`config.mk`:
```
export PLATFORM = ihp-sg13g2
export DESIGN_NAME = pipe_ctrl
export DESIGN_NICKNAME = d
export VERILOG_FILES = /design/src/rtl/pipe_ctrl_pkg.sv /design/src/rtl/pipe_ctrl_hazard_detect.sv /design/src/rtl/pipe_ctrl.sv
export SDC_FILE = /design/constraint.sdc
export NUM_CORES = 1
export LEC_CHECK = 0
export BUFFER_PORTS_ARGS = -buffer_cell sg13g2_buf_2
export CAP_MARGIN = 5
export CORE_AREA = 24 24 87 90
export DETAILED_ROUTE_END_ITERATION = 12
export DIE_AREA = 0 0 111 114
export GPL_ROUTABILITY_DRIVEN = 0
export PLACE_DENSITY = 0.8
export SYNTH_ARGS = -nofsm -noshare
export SYNTH_HDL_FRONTEND = slang
export SYNTH_SLANG_ARGS = --single-unit
```
`constraint.sdc`:
```
create_clock -name clk -period 2.2 [get_ports clk]
set_input_delay 0.22 -clock clk [delete_from_list [all_inputs] [get_ports clk]]
set_output_delay 0.22 -clock clk [all_outputs]
set_load 0.01 [all_outputs]
```
`src/rtl/pipe_ctrl_pkg.sv`:
```
// Shared encodings for the pipeline hazard/sequencing controller.
// Holds the PC source selects, the controller FSM states and the register-index width.
package pipe_ctrl_pkg;

  localparam int REG_W = 3;

  typedef enum logic [1:0] {
    PCSEL_SEQ   = 2'b00,
    PCSEL_REDIR = 2'b01,
    PCSEL_VEC   = 2'b10,
    PCSEL_EPC   = 2'b11
  } pc_sel_e;

  typedef enum logic [1:0] {
    ST_RUN   = 2'b00,
    ST_MWAIT = 2'b01,
    ST_HALT  = 2'b10
  } state_e;

endpackage

```
`src/rtl/pipe_ctrl_hazard_detect.sv`:
```
// Load-use detector: a load in EX whose destination is read by the instruction in ID.
module pipe_ctrl_hazard_detect #(
  parameter int REG_W = pipe_ctrl_pkg::REG_W
) (
  input  logic [REG_W-1:0] id_rs,
  input  logic [REG_W-1:0] id_rt,
  input  logic             id_rs_use,
  input  logic             id_rt_use,
  input  logic             ex_memtoreg,
  input  logic             ex_regwrite,
  input  logic [REG_W-1:0] ex_regsel,
  output logic             load_use
);

  logic rs_match;
  logic rt_match;

  assign rs_match = id_rs_use && (id_rs == ex_regsel);
  assign rt_match = id_rt_use && (id_rt == ex_regsel);
  assign load_use = ex_memtoreg && ex_regwrite && (rs_match || rt_match);

endmodule

```
`src/rtl/pipe_ctrl.sv`:
```
// Hazard and sequencing controller for the 5-stage pipeline: register enables/flushes,
// PC enable/source, memory-wait freeze, SIIC/RTI handler sequencing and halt.
module pipe_ctrl #(
  parameter int REG_W = pipe_ctrl_pkg::REG_W,
  parameter int CNT_W = 16
) (
  input  logic             clk,
  input  logic             rst,
  input  logic [REG_W-1:0] id_rs,
  input  logic [REG_W-1:0] id_rt,
  input  logic             id_rs_use,
  input  logic             id_rt_use,
  input  logic             ex_memtoreg,
  input  logic             ex_regwrite,
  input  logic [REG_W-1:0] ex_regsel,
  input  logic             mem_redirect,
  input  logic             mem_access,
  input  logic             mem_ready,
  input  logic             mem_siic,
  input  logic             mem_rti,
  input  logic             wb_halt,
  output logic             pc_en,
  output logic             ifid_en,
  output logic             idex_en,
  output logic             exmem_en,
  output logic             memwb_en,
  output logic             ifid_flush,
  output logic             idex_flush,
  output logic             exmem_flush,
  output logic [1:0]       pc_sel,
  output logic             epc_we,
  output logic             in_handler,
  output logic             halted,
  output logic [CNT_W-1:0] stall_cnt
);

  import pipe_ctrl_pkg::*;

  state_e state;
  state_e state_nxt;
  logic   in_handler_nxt;
  logic   load_use;

  pipe_ctrl_hazard_detect #(
    .REG_W (REG_W)
  ) u_hazard_detect (
    .id_rs       (id_rs),
    .id_rt       (id_rt),
    .id_rs_use   (id_rs_use),
    .id_rt_use   (id_rt_use),
    .ex_memtoreg (ex_memtoreg),
    .ex_regwrite (ex_regwrite),
    .ex_regsel   (ex_regsel),
    .load_use    (load_use)
  );

  always_ff @(posedge clk or negedge rst) begin
    if (!rst) begin
      state      <= ST_RUN;
      in_handler <= 1'b0;
      stall_cnt  <= '0;
    end else begin
      state      <= state_nxt;
      in_handler <= in_handler_nxt;
      // Frozen cycles after halt are not stalls; the count saturates rather than wraps.
      if ((state != ST_HALT) && !pc_en && (stall_cnt != '1))
        stall_cnt <= stall_cnt + CNT_W'(1);
    end
  end

  assign halted = (state == ST_HALT);

  // RUN and MWAIT share one decode: MWAIT only differs in that it re-evaluates
  // mem_ready each cycle, which the memory rule already does.
  always_comb begin
    state_nxt      = ST_RUN;
    in_handler_nxt = in_handler;
    pc_en          = 1'b1;
    ifid_en        = 1'b1;
    idex_en        = 1'b1;
    exmem_en       = 1'b1;
    memwb_en       = 1'b1;
    ifid_flush     = 1'b0;
    idex_flush     = 1'b0;
    exmem_flush    = 1'b0;
    pc_sel         = PCSEL_SEQ;
    epc_we         = 1'b0;

    if ((state == ST_HALT) || wb_halt) begin
      state_nxt = ST_HALT;
      pc_en     = 1'b0;
      ifid_en   = 1'b0;
      idex_en   = 1'b0;
      exmem_en  = 1'b0;
      memwb_en  = 1'b0;
    end else if (mem_access && !mem_ready) begin
      state_nxt = ST_MWAIT;
      pc_en     = 1'b0;
      ifid_en   = 1'b0;
      idex_en   = 1'b0;
      exmem_en  = 1'b0;
      memwb_en  = 1'b0;
    end else if (mem_siic && !in_handler) begin
      ifid_flush     = 1'b1;
      idex_flush     = 1'b1;
      exmem_flush    = 1'b1;
      epc_we         = 1'b1;
      pc_sel         = PCSEL_VEC;
      in_handler_nxt = 1'b1;
    end else if (mem_rti && in_handler) begin
      ifid_flush     = 1'b1;
      idex_flush     = 1'b1;
      exmem_flush    = 1'b1;
      pc_sel         = PCSEL_EPC;
      in_handler_nxt = 1'b0;
    end else if (mem_redirect) begin
      // The redirect squashes the dependent instruction, so any load-use stall is moot.
      ifid_flush  = 1'b1;
      idex_flush  = 1'b1;
      exmem_flush = 1'b1;
      pc_sel      = PCSEL_REDIR;
    end else if (load_use) begin
      pc_en      = 1'b0;
      ifid_en    = 1'b0;
      idex_flush = 1'b1;
    end
  end

endmodule

```
==> results.md, run 1 <==
* Status: finished, final reports clean
* # hold bufs at CTS at 0
* Chip height at about 110 µm
* Syn avg cell area at between 15 and 20 µm²
* Drt initial violations at just over 60
* Total negative setup slack at 0 ns
* Setup skew after layout at about 0.0093 ns
* Flops & latches, synth at 19
* Initial Util at 49.0%
* Global-route wire length before repair at just over 6000 µm
* Gr ovfl total at 0
* Fin. max-slew vios at 0
* Simple-gate share of the synthesized area at a little under a quarter
* Port bufs at 49
* Vias post-DR at approximately 850
* Site row count at 16
* Routed WL at roughly 4000 µm
* Post-Synthesis Cell Area at about 0.0019 mm²
* Non-Filler Instances at ~160
* Sequential share of the synthesized area at between 40% and 50%
* Synth unique cells at 24
* Mux contribution to synthesized area at 1.95%
* Clock Tree Buf Depth at 2
* Unrepaired setup endpoints after global routing: no
* Crit. End Element: register
* Latest clock arrival within the worst-skew pair at around 0.19 ns
* Final critical-path share of the clock period at between 60% and 70%
* LEAKAGE at between 100 and 150 nW
* Maximum vdd ir drop at approximately 2500 µV
* Initial antenna violation count at 0
* Total track usage at under 10%
* ANT nets after route at 0
* Worst Setup Start Kind: register
* Slew at the pin with the worst max-slew slack at about 0.23 ns
* # DRC at 0
* Pwr/cell area at roughly 260 mW/mm²
* Share of layout cells above drive strength 1 at between 30% and 40%
* Combinational family with the most area after synthesis: simple AND/OR/NAND/NOR gates
* Placed cell area at 0.00227 mm²
* Xor and xnor area share after synthesis at between 10% and 20%
* Number of diodes at 0
* I/O pins at 50
* Num CTS Buffers at 5
* Critical Path AT at between 1 and 1.5 ns
* Drt wl/cell at approximately 26 µm
* Root buf cell: buf_2
* Largest net degree at the start of global routing at 9
* Worst hold path type: primary input to register
* Max-fanout violation count at 0
* 1st-pass router iterations at 4
* Max-Cap Viols at 0
* Worst hold slack at about 0.23 ns
* Placed Cells at 153
* CTS tree: built
* Fmax at ~700 MHz
* Num tapcells at 0
* DP HPWL at between 3000 and 4000 µm
* Die area at about 0.013 mm²
* Vias per cell at 5.36
* CTS H-tree lvls at 2
* WS Path Type: register to register
* Final hold vios at 0
* Syn. warnings at 1
* Layout area overhead at 24.5%
* Commonest non-fill, non-tap cell in the layout: buf_2
* Syn Inst Count at roughly 110
* Max FO, Critical Path at 8
* Tmin final at around 1.4 ns
* Slew HR at slightly above 90%
* Die span in x at about 110 µm
* Post-CTS sizing at 0
* Final Core Density at 61.0%
* Number of post-CTS setup repair buffers at 0
* Compound-Gate Fraction of Synth Area at approximately 5.6%
* Clock transition at path regs at about 0.060 ns
* Most frequent cells in the layout: buf_2 (54), dfrbpq_1 (19), xnor2_1 (15)
* Vias in the first global route at slightly below 900
* Core area at between 0.003 and 0.004 mm²
* Syn_nets at around 130
* Nets at about 180
* Worst EP required at about 2.3 ns
* Design area at about 0.0023 mm²
* CTS sink count at 19
* Final Setup Violations at 0
cell usage after synthesis:
| cell type | count | area share, % |
|---|---|---|
| a21oi_1 | 5 | 2.4 |
| buf_1 | 5 | 1.9 |
| inv_1 | 4 | 1.2 |
| a21o_1 | 2 | 1.4 |
| and3_1 | 1 | 0.68 |
| or4_1 | 1 | 0.78 |
| nand3_1 | 7 | 3.4 |
| nor3_1 | 1 | 0.49 |
| nand2b_1 | 4 | 1.9 |
| buf_8 | 1 | 1.3 |
| xnor2_1 | 15 | 12 |
| nor2b_1 | 3 | 1.5 |
| dfrbpq_1 | 19 | 50 |
| o21ai_1 | 2 | 0.97 |
| or2_2 | 1 | 0.58 |
| nand4_1 | 6 | 3.5 |
| nor2_1 | 7 | 2.7 |
| or2_1 | 1 | 0.49 |
| nand2_1 | 9 | 3.5 |
| mux2_1 | 2 | 1.9 |
| xor2_1 | 4 | 3.1 |
| a21oi_2 | 1 | 0.78 |
| and2_1 | 3 | 1.5 |
| and4_1 | 3 | 2.3 |
final cells by class:
cell class / instances / area (µm²)
Multi-Input combinational cell: 78 / 851
Clock inverter: 1 / 5.44
Fill cell: 212 / 1480
Clock buffer: 5 / 45.4
Sequential cell: 19 / 931
Timing Repair Buffer: 52 / 466
Inverter: 4 / 21.8
layer usage:
metal   GRT usage, %  vias up  wire (µm)
Metal5             0        -          0
Metal4             0        0         22
Metal3          5.77        2       1360
Metal2          13.8      375       2720
Metal1             -      476          -
cell families (layout without fill, tap and decap cells):
kind of cell | count (synthesis) | after routing
AO/OA/AOI/OAI | 10 | 10
XOR/XNOR | 19 | 19
buffers and inverters | 10 | 62
flip-flops | 19 | 19
multiplexers | 2 | 2
AND/OR/NAND/NOR | 47 | 47
through the flow:
step | worst slack (ns) | power (mW)
6_report | 0.783 | 0.609
5_1_grt | 0.694 | 0.626
4_1_cts | 0.805 | 0.611
3_5_place_dp | 0.813 | 0.499
3_3_place_gp | 0.823 | 0.498
2_1_floorplan | 0.985 | 0.479
registers in the layout, summed over array words and instances, names as in the netlist:
name        count
stall_cnt      16
state           2
in_handler      1
worst max-delay path, cell delays in order, from the launching register on:
cell      delay (ns)
dfrbpq_1        0.26
and4_1          0.23
nand4_1         0.20
or2_2           0.18
and3_1          0.09
buf_1           0.14
nand3_1         0.09
xnor2_1         0.09
worst paths after layout:
path,startpoint,to,slack (ns),cells after the start
min in group asynchronous,rst,stall_cnt[13],0.26,1
hold / removal,mem_ready,state[0],0.23,3
setup reg to reg,stall_cnt[0],stall_cnt[6],0.78,7
hold reg to reg,stall_cnt[13],stall_cnt[13],0.30,1
setup / recovery,stall_cnt[0],stall_cnt[6],0.78,7
max in group asynchronous,rst,stall_cnt[6],1.41,3
power breakdown:
part	total, mW	internal [mW]	switching, mW
combinational	0.0316	0.0166	0.0151
clock	0.118	0.0465	0.0713
sequential	0.460	0.459	0.000452
total	0.609	0.522	0.0868
Note: power is estimated with default switching activity, not from simulation.
==> run 2: changes to the inputs <==
--- a/config.mk
+++ b/config.mk
@@ -7,11 +7,11 @@
 export LEC_CHECK = 0
 export BUFFER_PORTS_ARGS = -buffer_cell sg13g2_buf_2
 export CAP_MARGIN = 5
-export CORE_AREA = 24 24 87 90
+export CORE_MARGIN = 24
+export CORE_UTILIZATION = 43
 export DETAILED_ROUTE_END_ITERATION = 12
-export DIE_AREA = 0 0 111 114
 export GPL_ROUTABILITY_DRIVEN = 0
-export PLACE_DENSITY = 0.8
+export PLACE_DENSITY = 0.76
 export SYNTH_ARGS = -nofsm -noshare
 export SYNTH_HDL_FRONTEND = slang
 export SYNTH_SLANG_ARGS = --single-unit
==> constraint.sdc (replaced) <==
create_clock -name clk -period 1.2 [get_ports clk]
set_input_delay 0.12 -clock clk [delete_from_list [all_inputs] [get_ports clk]]
set_output_delay 0.12 -clock clk [all_outputs]
set_load 0.01 [all_outputs]
==> results.md, run 2 (synthesis gave the netlist of run 1 again) <==
* Status: finished, final reports clean
* Vias post-DR at about 930
* Sequential power share at 73.6%
* Worst hold path type: primary input to async pin
* Non-Filler Instances at around 190
* DP HPWL at roughly 3800 µm
* Layout area overhead at 36.7%
* Power Internal at roughly 0.98 mW
* Worst path top cell family by delay: simple AND/OR/NAND/NOR gates
* Critical Path AT at between 1 and 1.5 ns
* 1st-pass router iterations at 4
* Final WS setup at roughly 0.0034 ns
* Commonest non-fill, non-tap cell in the layout: buf_2
* Logic pwr share at 5.3%
* Final critical-path share of the clock period at about 100%
* Latest clock arrival within the worst-skew pair at between 0.15 and 0.2 ns
* Setup skew after layout at 0.0119 ns
* Clock share of power at 21.1%
* Port bufs at a little under 50
* Final hold vios at 0
* Worst path buffer plus inverter count at 1
* Slew at the pin with the worst max-slew slack at between 0.2 and 0.25 ns
* Initial Util at a little under half
* Max FO, Critical Path at 5
* Worst path cell trace: and4_1 -> nand4_1 -> or2_2 -> and3_1 -> buf_2 -> nand3_1 -> xnor2_1
* Design area at 0.00255 mm²
* Die area at between 0.01 and 0.015 mm²
* Crit. End Element: register
* Pwr/cell area at ~450 mW/mm²
* Core area at just under 0.004 mm²
* Share of layout cells above drive strength 1 at between 30% and 40%
* Vias per cell at approximately 5
* I/O pins at 50
* Most frequent cells in the layout: buf_2 (57), buf_1 (26), dfrbpq_1 (17)
* Die span in x at between 100 and 150 µm
* Nets at 205
* Final Setup Violations at 0
* CTS H-tree lvls at 2
* CTS sink count at 19
* Number of diodes at 0
* Max FFs per register at 16
* WS Path Type: register to register
* Vias in the first global route at around 940
* Clock Tree Buf Depth at 2
* Biggest regs: stall_cnt (16), state (2), in_handler (1)
* Gr ovfl total at 0
* Slew HR at about nine tenths
* LEAKAGE at approximately 100 nW
* Fillers at 227
* Pre-CTS setup slack at -0.0176 ns
* Max-Cap Viols at 0
* Root buf cell: buf_2
* Routed WL at roughly 4400 µm
* Initial antenna violation count at 0
* Placed Cells at 172
* ANT nets after route at 0
* Net Switching at ~0.17 mW
* Clock transition at path regs at approximately 0.070 ns
* Max-fanout violation count at 0
* # DRC at 0
* Placed cell area at 0.00241 mm²
* Largest net degree at the start of global routing at 9
* Biggest register: stall_cnt
* Total track usage at 4.63%
* Num CTS Buffers at 5
* CP peak stage delay at roughly 0.20 ns
* Site row count at 16
* Unrepaired setup endpoints after global routing: yes
* Maximum vdd ir drop at around 3800 µV
* CTS tree: built
* Num tapcells at 0
* Tmin final at around 1.2 ns
* Worst EP required at about 1.3 ns
* Drt wl/cell at 23.8 µm
* Worst Setup Start Kind: register
* Fin. max-slew vios at 0
* Drt initial violations at between 40 and 50
* Sw frac at about 15%
* Global-route wire length before repair at roughly 6300 µm
* Slowest stage cell, crit path: dfrbpq_2
* Chip height at approximately 110 µm
* Fmax at between 800 and 900 MHz
==> run 2: metal layers <==
| metal | track usage (%) | wire length [µm] | vias up |
|---|---|---|---|
| Metal1 | - | - | 528 |
| Metal2 | 12.8 | 2930 | 397 |
| Metal3 | 6.46 | 1460 | 2 |
| Metal4 | 0 | 7 | 0 |
| Metal5 | 0 | 0 | - |
==> run 2: timing repair <==
| action | 4_1_cts | 5_1_grt |
|---|---|---|
| gates resized for setup | 0 | 10 |
| hold buffers | 0 | 0 |
| pin swaps | 4 | 8 |
| setup buffers | 1 | 4 |
| endpoints found under the setup margin | 11 | 17 |
==> run 2: final timing paths <==
check | start | endpoint | slack [ns] | cells past startpoint
setup / recovery | stall_cnt[3] | stall_cnt[2] | 0.003 | 7
hold / removal | rst | stall_cnt[1] | 0.13 | 1
setup reg to reg | stall_cnt[3] | stall_cnt[2] | 0.003 | 7
hold reg to reg | stall_cnt[13] | stall_cnt[13] | 0.31 | 1
max in group asynchronous | rst | stall_cnt[2] | 0.76 | 2
min in group clk | mem_ready | state[0] | 0.14 | 3
==> run 2: through the flow <==
| step | TNS (ns) | util (%) | total power, mW | hold WS, ns |
|---|---|---|---|---|
| after floorplan | 0 | - | 0.878 | 0.217 |
| after global placement | 0 | 60.7 | 0.915 | 0.277 |
| after detailed placement | -0.0286 | 60.7 | 0.917 | 0.298 |
| after CTS | -0.0435 | 62.5 | 1.15 | 0.125 |
| after global routing | -0.529 | 64.1 | 1.18 | 0.101 |
| final | 0 | 64.1 | 1.14 | 0.127 |
==> run 2: cell type report <==
class / instances / area, µm² / area share, %
timing repair buffer: 76 / 646 / 25.4
sequential: 19 / 934 / 36.7
clock inverter: 1 / 5.44 / 0.214
inverter: 4 / 23.6 / 0.926
clock buffer: 7 / 59.9 / 2.35
multi-input combinational: 78 / 878 / 34.5
==> run 2: power by group through the flow <==
stage	Clock (mW)	Sequential (mW)	Combinational, mW
CTS	0.245	0.842	0.0608
global route	0.275	0.840	0.0674
floorplan	0	0.858	0.0198
global placement	0	0.857	0.0586
detailed placement	0	0.857	0.0606
finish	0.241	0.842	0.0610
==> run 3: changes to the inputs <==
--- a/config.mk
+++ b/config.mk
@@ -8,10 +8,10 @@
 export BUFFER_PORTS_ARGS = -buffer_cell sg13g2_buf_2
 export CAP_MARGIN = 5
 export CORE_MARGIN = 24
-export CORE_UTILIZATION = 43
+export CORE_UTILIZATION = 48
 export DETAILED_ROUTE_END_ITERATION = 12
 export GPL_ROUTABILITY_DRIVEN = 0
-export PLACE_DENSITY = 0.76
+export PLACE_DENSITY = 0.8
 export SYNTH_ARGS = -nofsm -noshare
 export SYNTH_HDL_FRONTEND = slang
 export SYNTH_SLANG_ARGS = --single-unit
==> constraint.sdc (replaced) <==
create_clock -name clk -period 1.35 [get_ports clk]
set_input_delay 0.135 -clock clk [delete_from_list [all_inputs] [get_ports clk]]
set_output_delay 0.135 -clock clk [all_outputs]
set_load 0.01 [all_outputs]
==> results.md, run 3 (synthesis gave the netlist of run 1 again) <==
* Status: finished, final reports clean
* FF+latch area at slightly above 900 µm²
* Placed cell area at 0.00231 mm²
* Biggest register: stall_cnt
* Total track usage at between 5 and 6%
* ANT nets after route at 0
* DP HPWL at around 3600 µm
* Vias in the first global route at between 900 and 1000
* Design area at between 0.002 and 0.0025 mm²
* Vias post-DR at around 900
* Die span in x at roughly 110 µm
* Max-fanout violation count at 0
* Worst EP required at approximately 1.4 ns
* Metal2 Wirelength at 2690 µm
* Routed Metal3 length at 1470 µm
* # DRC at 0
* Slew at the pin with the worst max-slew slack at around 0.21 ns
* # hold bufs at CTS at 0
* CTS sink count at 19
* Site row count at 15
* Most frequent cells in the layout: buf_2 (54), dfrbpq_1 (18), xnor2_1 (15)
* Final critical-path share of the clock period at 93.9%
* Biggest regs: stall_cnt (16), state (2), in_handler (1)
* Unrepaired setup endpoints after global routing: no
* Area of the multi-input gates at between 800 and 900 µm²
* Gr ovfl total at 0
* CP peak stage delay at approximately 0.20 ns
* Crit. End Element: register
* Layout area overhead at 27.7%
* Num tapcells at 0
* CTS tree: built
* Routed WL at between 4000 and 5000 µm
* Nets at ~190
* Final Setup Violations at 0
* Clock transition at path regs at 0.06 ns
* Clock Tree Buf Depth at 2
* Worst path cell trace: mux2_1 -> or4_1 -> nand2_1 -> and3_2 -> buf_8 -> nand4_1 -> xnor2_1
* Num CTS Buffers at 5
* Commonest non-fill, non-tap cell in the layout: buf_2
* Largest net degree at the start of global routing at 9
* Max-Cap Viols at 0
* Latest clock arrival within the worst-skew pair at 0.19 ns
* I/O pins at 50
* Max FO, Critical Path at 8
* Metal4 wire length at around 140 µm
* Chip height at about 110 µm
* Fmax at 789 MHz
* Final Core Density at between 60% and 70%
* Number of diodes at 0
* Drt initial violations at 105
* LEAKAGE at approximately 86 nW
* Initial antenna violation count at 0
* Core area at roughly 0.0035 mm²
* R2r setup slk at 0.08 ns
* Vias per cell at 5.49
* Slowest stage cell, crit path: dfrbpq_2
* Drt wl/cell at around 26 µm
* Worst hold path type: primary input to register
* Fin. max-slew vios at 0
* Max FFs per register at 16
* Pwr/cell area at 419 mW/mm²
* Port bufs at 49
* CTS H-tree lvls at 2
* WS Path Type: register to register
* Die area at about 0.012 mm²
* Initial Util at roughly 53%
* Final hold vios at 0
* Worst Setup Start Kind: register
* 1st-pass router iterations at 4
* Root buf cell: buf_2
* Tmin final at around 1.3 ns
* Fillers at around 170
* Setup skew after layout at slightly below 0.004 ns
* Maximum vdd ir drop at 2650 µV
* Global-route wire length before repair at around 6600 µm
* Share of layout cells above drive strength 1 at 36.6%
* Total negative setup slack at 0 ns
* Slew HR at 91.6%
* Critical Path AT at around 1.3 ns
run 3: changes by cell type in the layout (fill, tap and decap cells not counted), sizes merged:
cell	delta
buf	-21
run 3: per-stage QoR:
step | setup slack (ns) | instances | hold WS [ns] | total power, mW
floorplan | 0.135 | 107 | 0.232 | 0.780
global placement | 0.123 | 158 | 0.276 | 0.811
detailed placement | 0.0151 | 158 | 0.277 | 0.814
CTS | 0.0213 | 164 | 0.151 | 1.00
global route | 0.00842 | 164 | 0.140 | 1.04
finish | 0.0823 | 164 | 0.151 | 0.997
run 3: power breakdown:
part           internal (mW)  switching (mW)
Clock                 0.0758           0.120
Sequential             0.749        0.000658
Combinational         0.0270          0.0256
Total                  0.851           0.146
run 3: per-layer routing:
metal / GRT usage (%) / part of all wire [%] / vias to the layer above
Metal1: - / - / 485
Metal2: 14.8 / 62 / 390
Metal3: 6.30 / 34 / 26
Metal4: 0.231 / 3.3 / 0
Metal5: 0 / 0 / -
run 3: final timing paths:
| check | start | to | depth (start not counted) |
|---|---|---|---|
| setup / recovery | in_handler | stall_cnt[8] | 7 |
| hold / removal | wb_halt | state[0] | 3 |
| setup reg to reg | in_handler | stall_cnt[8] | 7 |
| hold reg to reg | stall_cnt[13] | stall_cnt[13] | 1 |
| max in group asynchronous | rst | stall_cnt[12] | 2 |
| min in group asynchronous | rst | stall_cnt[9] | 1 |
run 3: what timing repair did:
item                                    CTS  global route
endpoints found under the hold margin     0             0
setup buffers                             0             0
resized for setup                         0             5
pin swaps                                 1             2
endpoints found under the setup margin    1             8
run 3: area by class of cell:
| type | count | share of cell area (%) |
|---|---|---|
| multi-input cells | 78 | 35.9 |
| repair buffers | 57 | 21.8 |
| clock buffers | 5 | 1.91 |
| flip-flops and latches | 19 | 39.2 |
| clock inverters | 1 | 0.229 |
| inverters | 4 | 0.915 |
run 3: critical path: cells and delay by family, from the launching register on:
kind                   cells  cell delay (ns)
AND/OR/NAND/NOR            4             0.55
flip-flops                 1             0.20
multiplexers               1             0.18
XOR/XNOR                   1             0.13
buffers and inverters      1             0.09
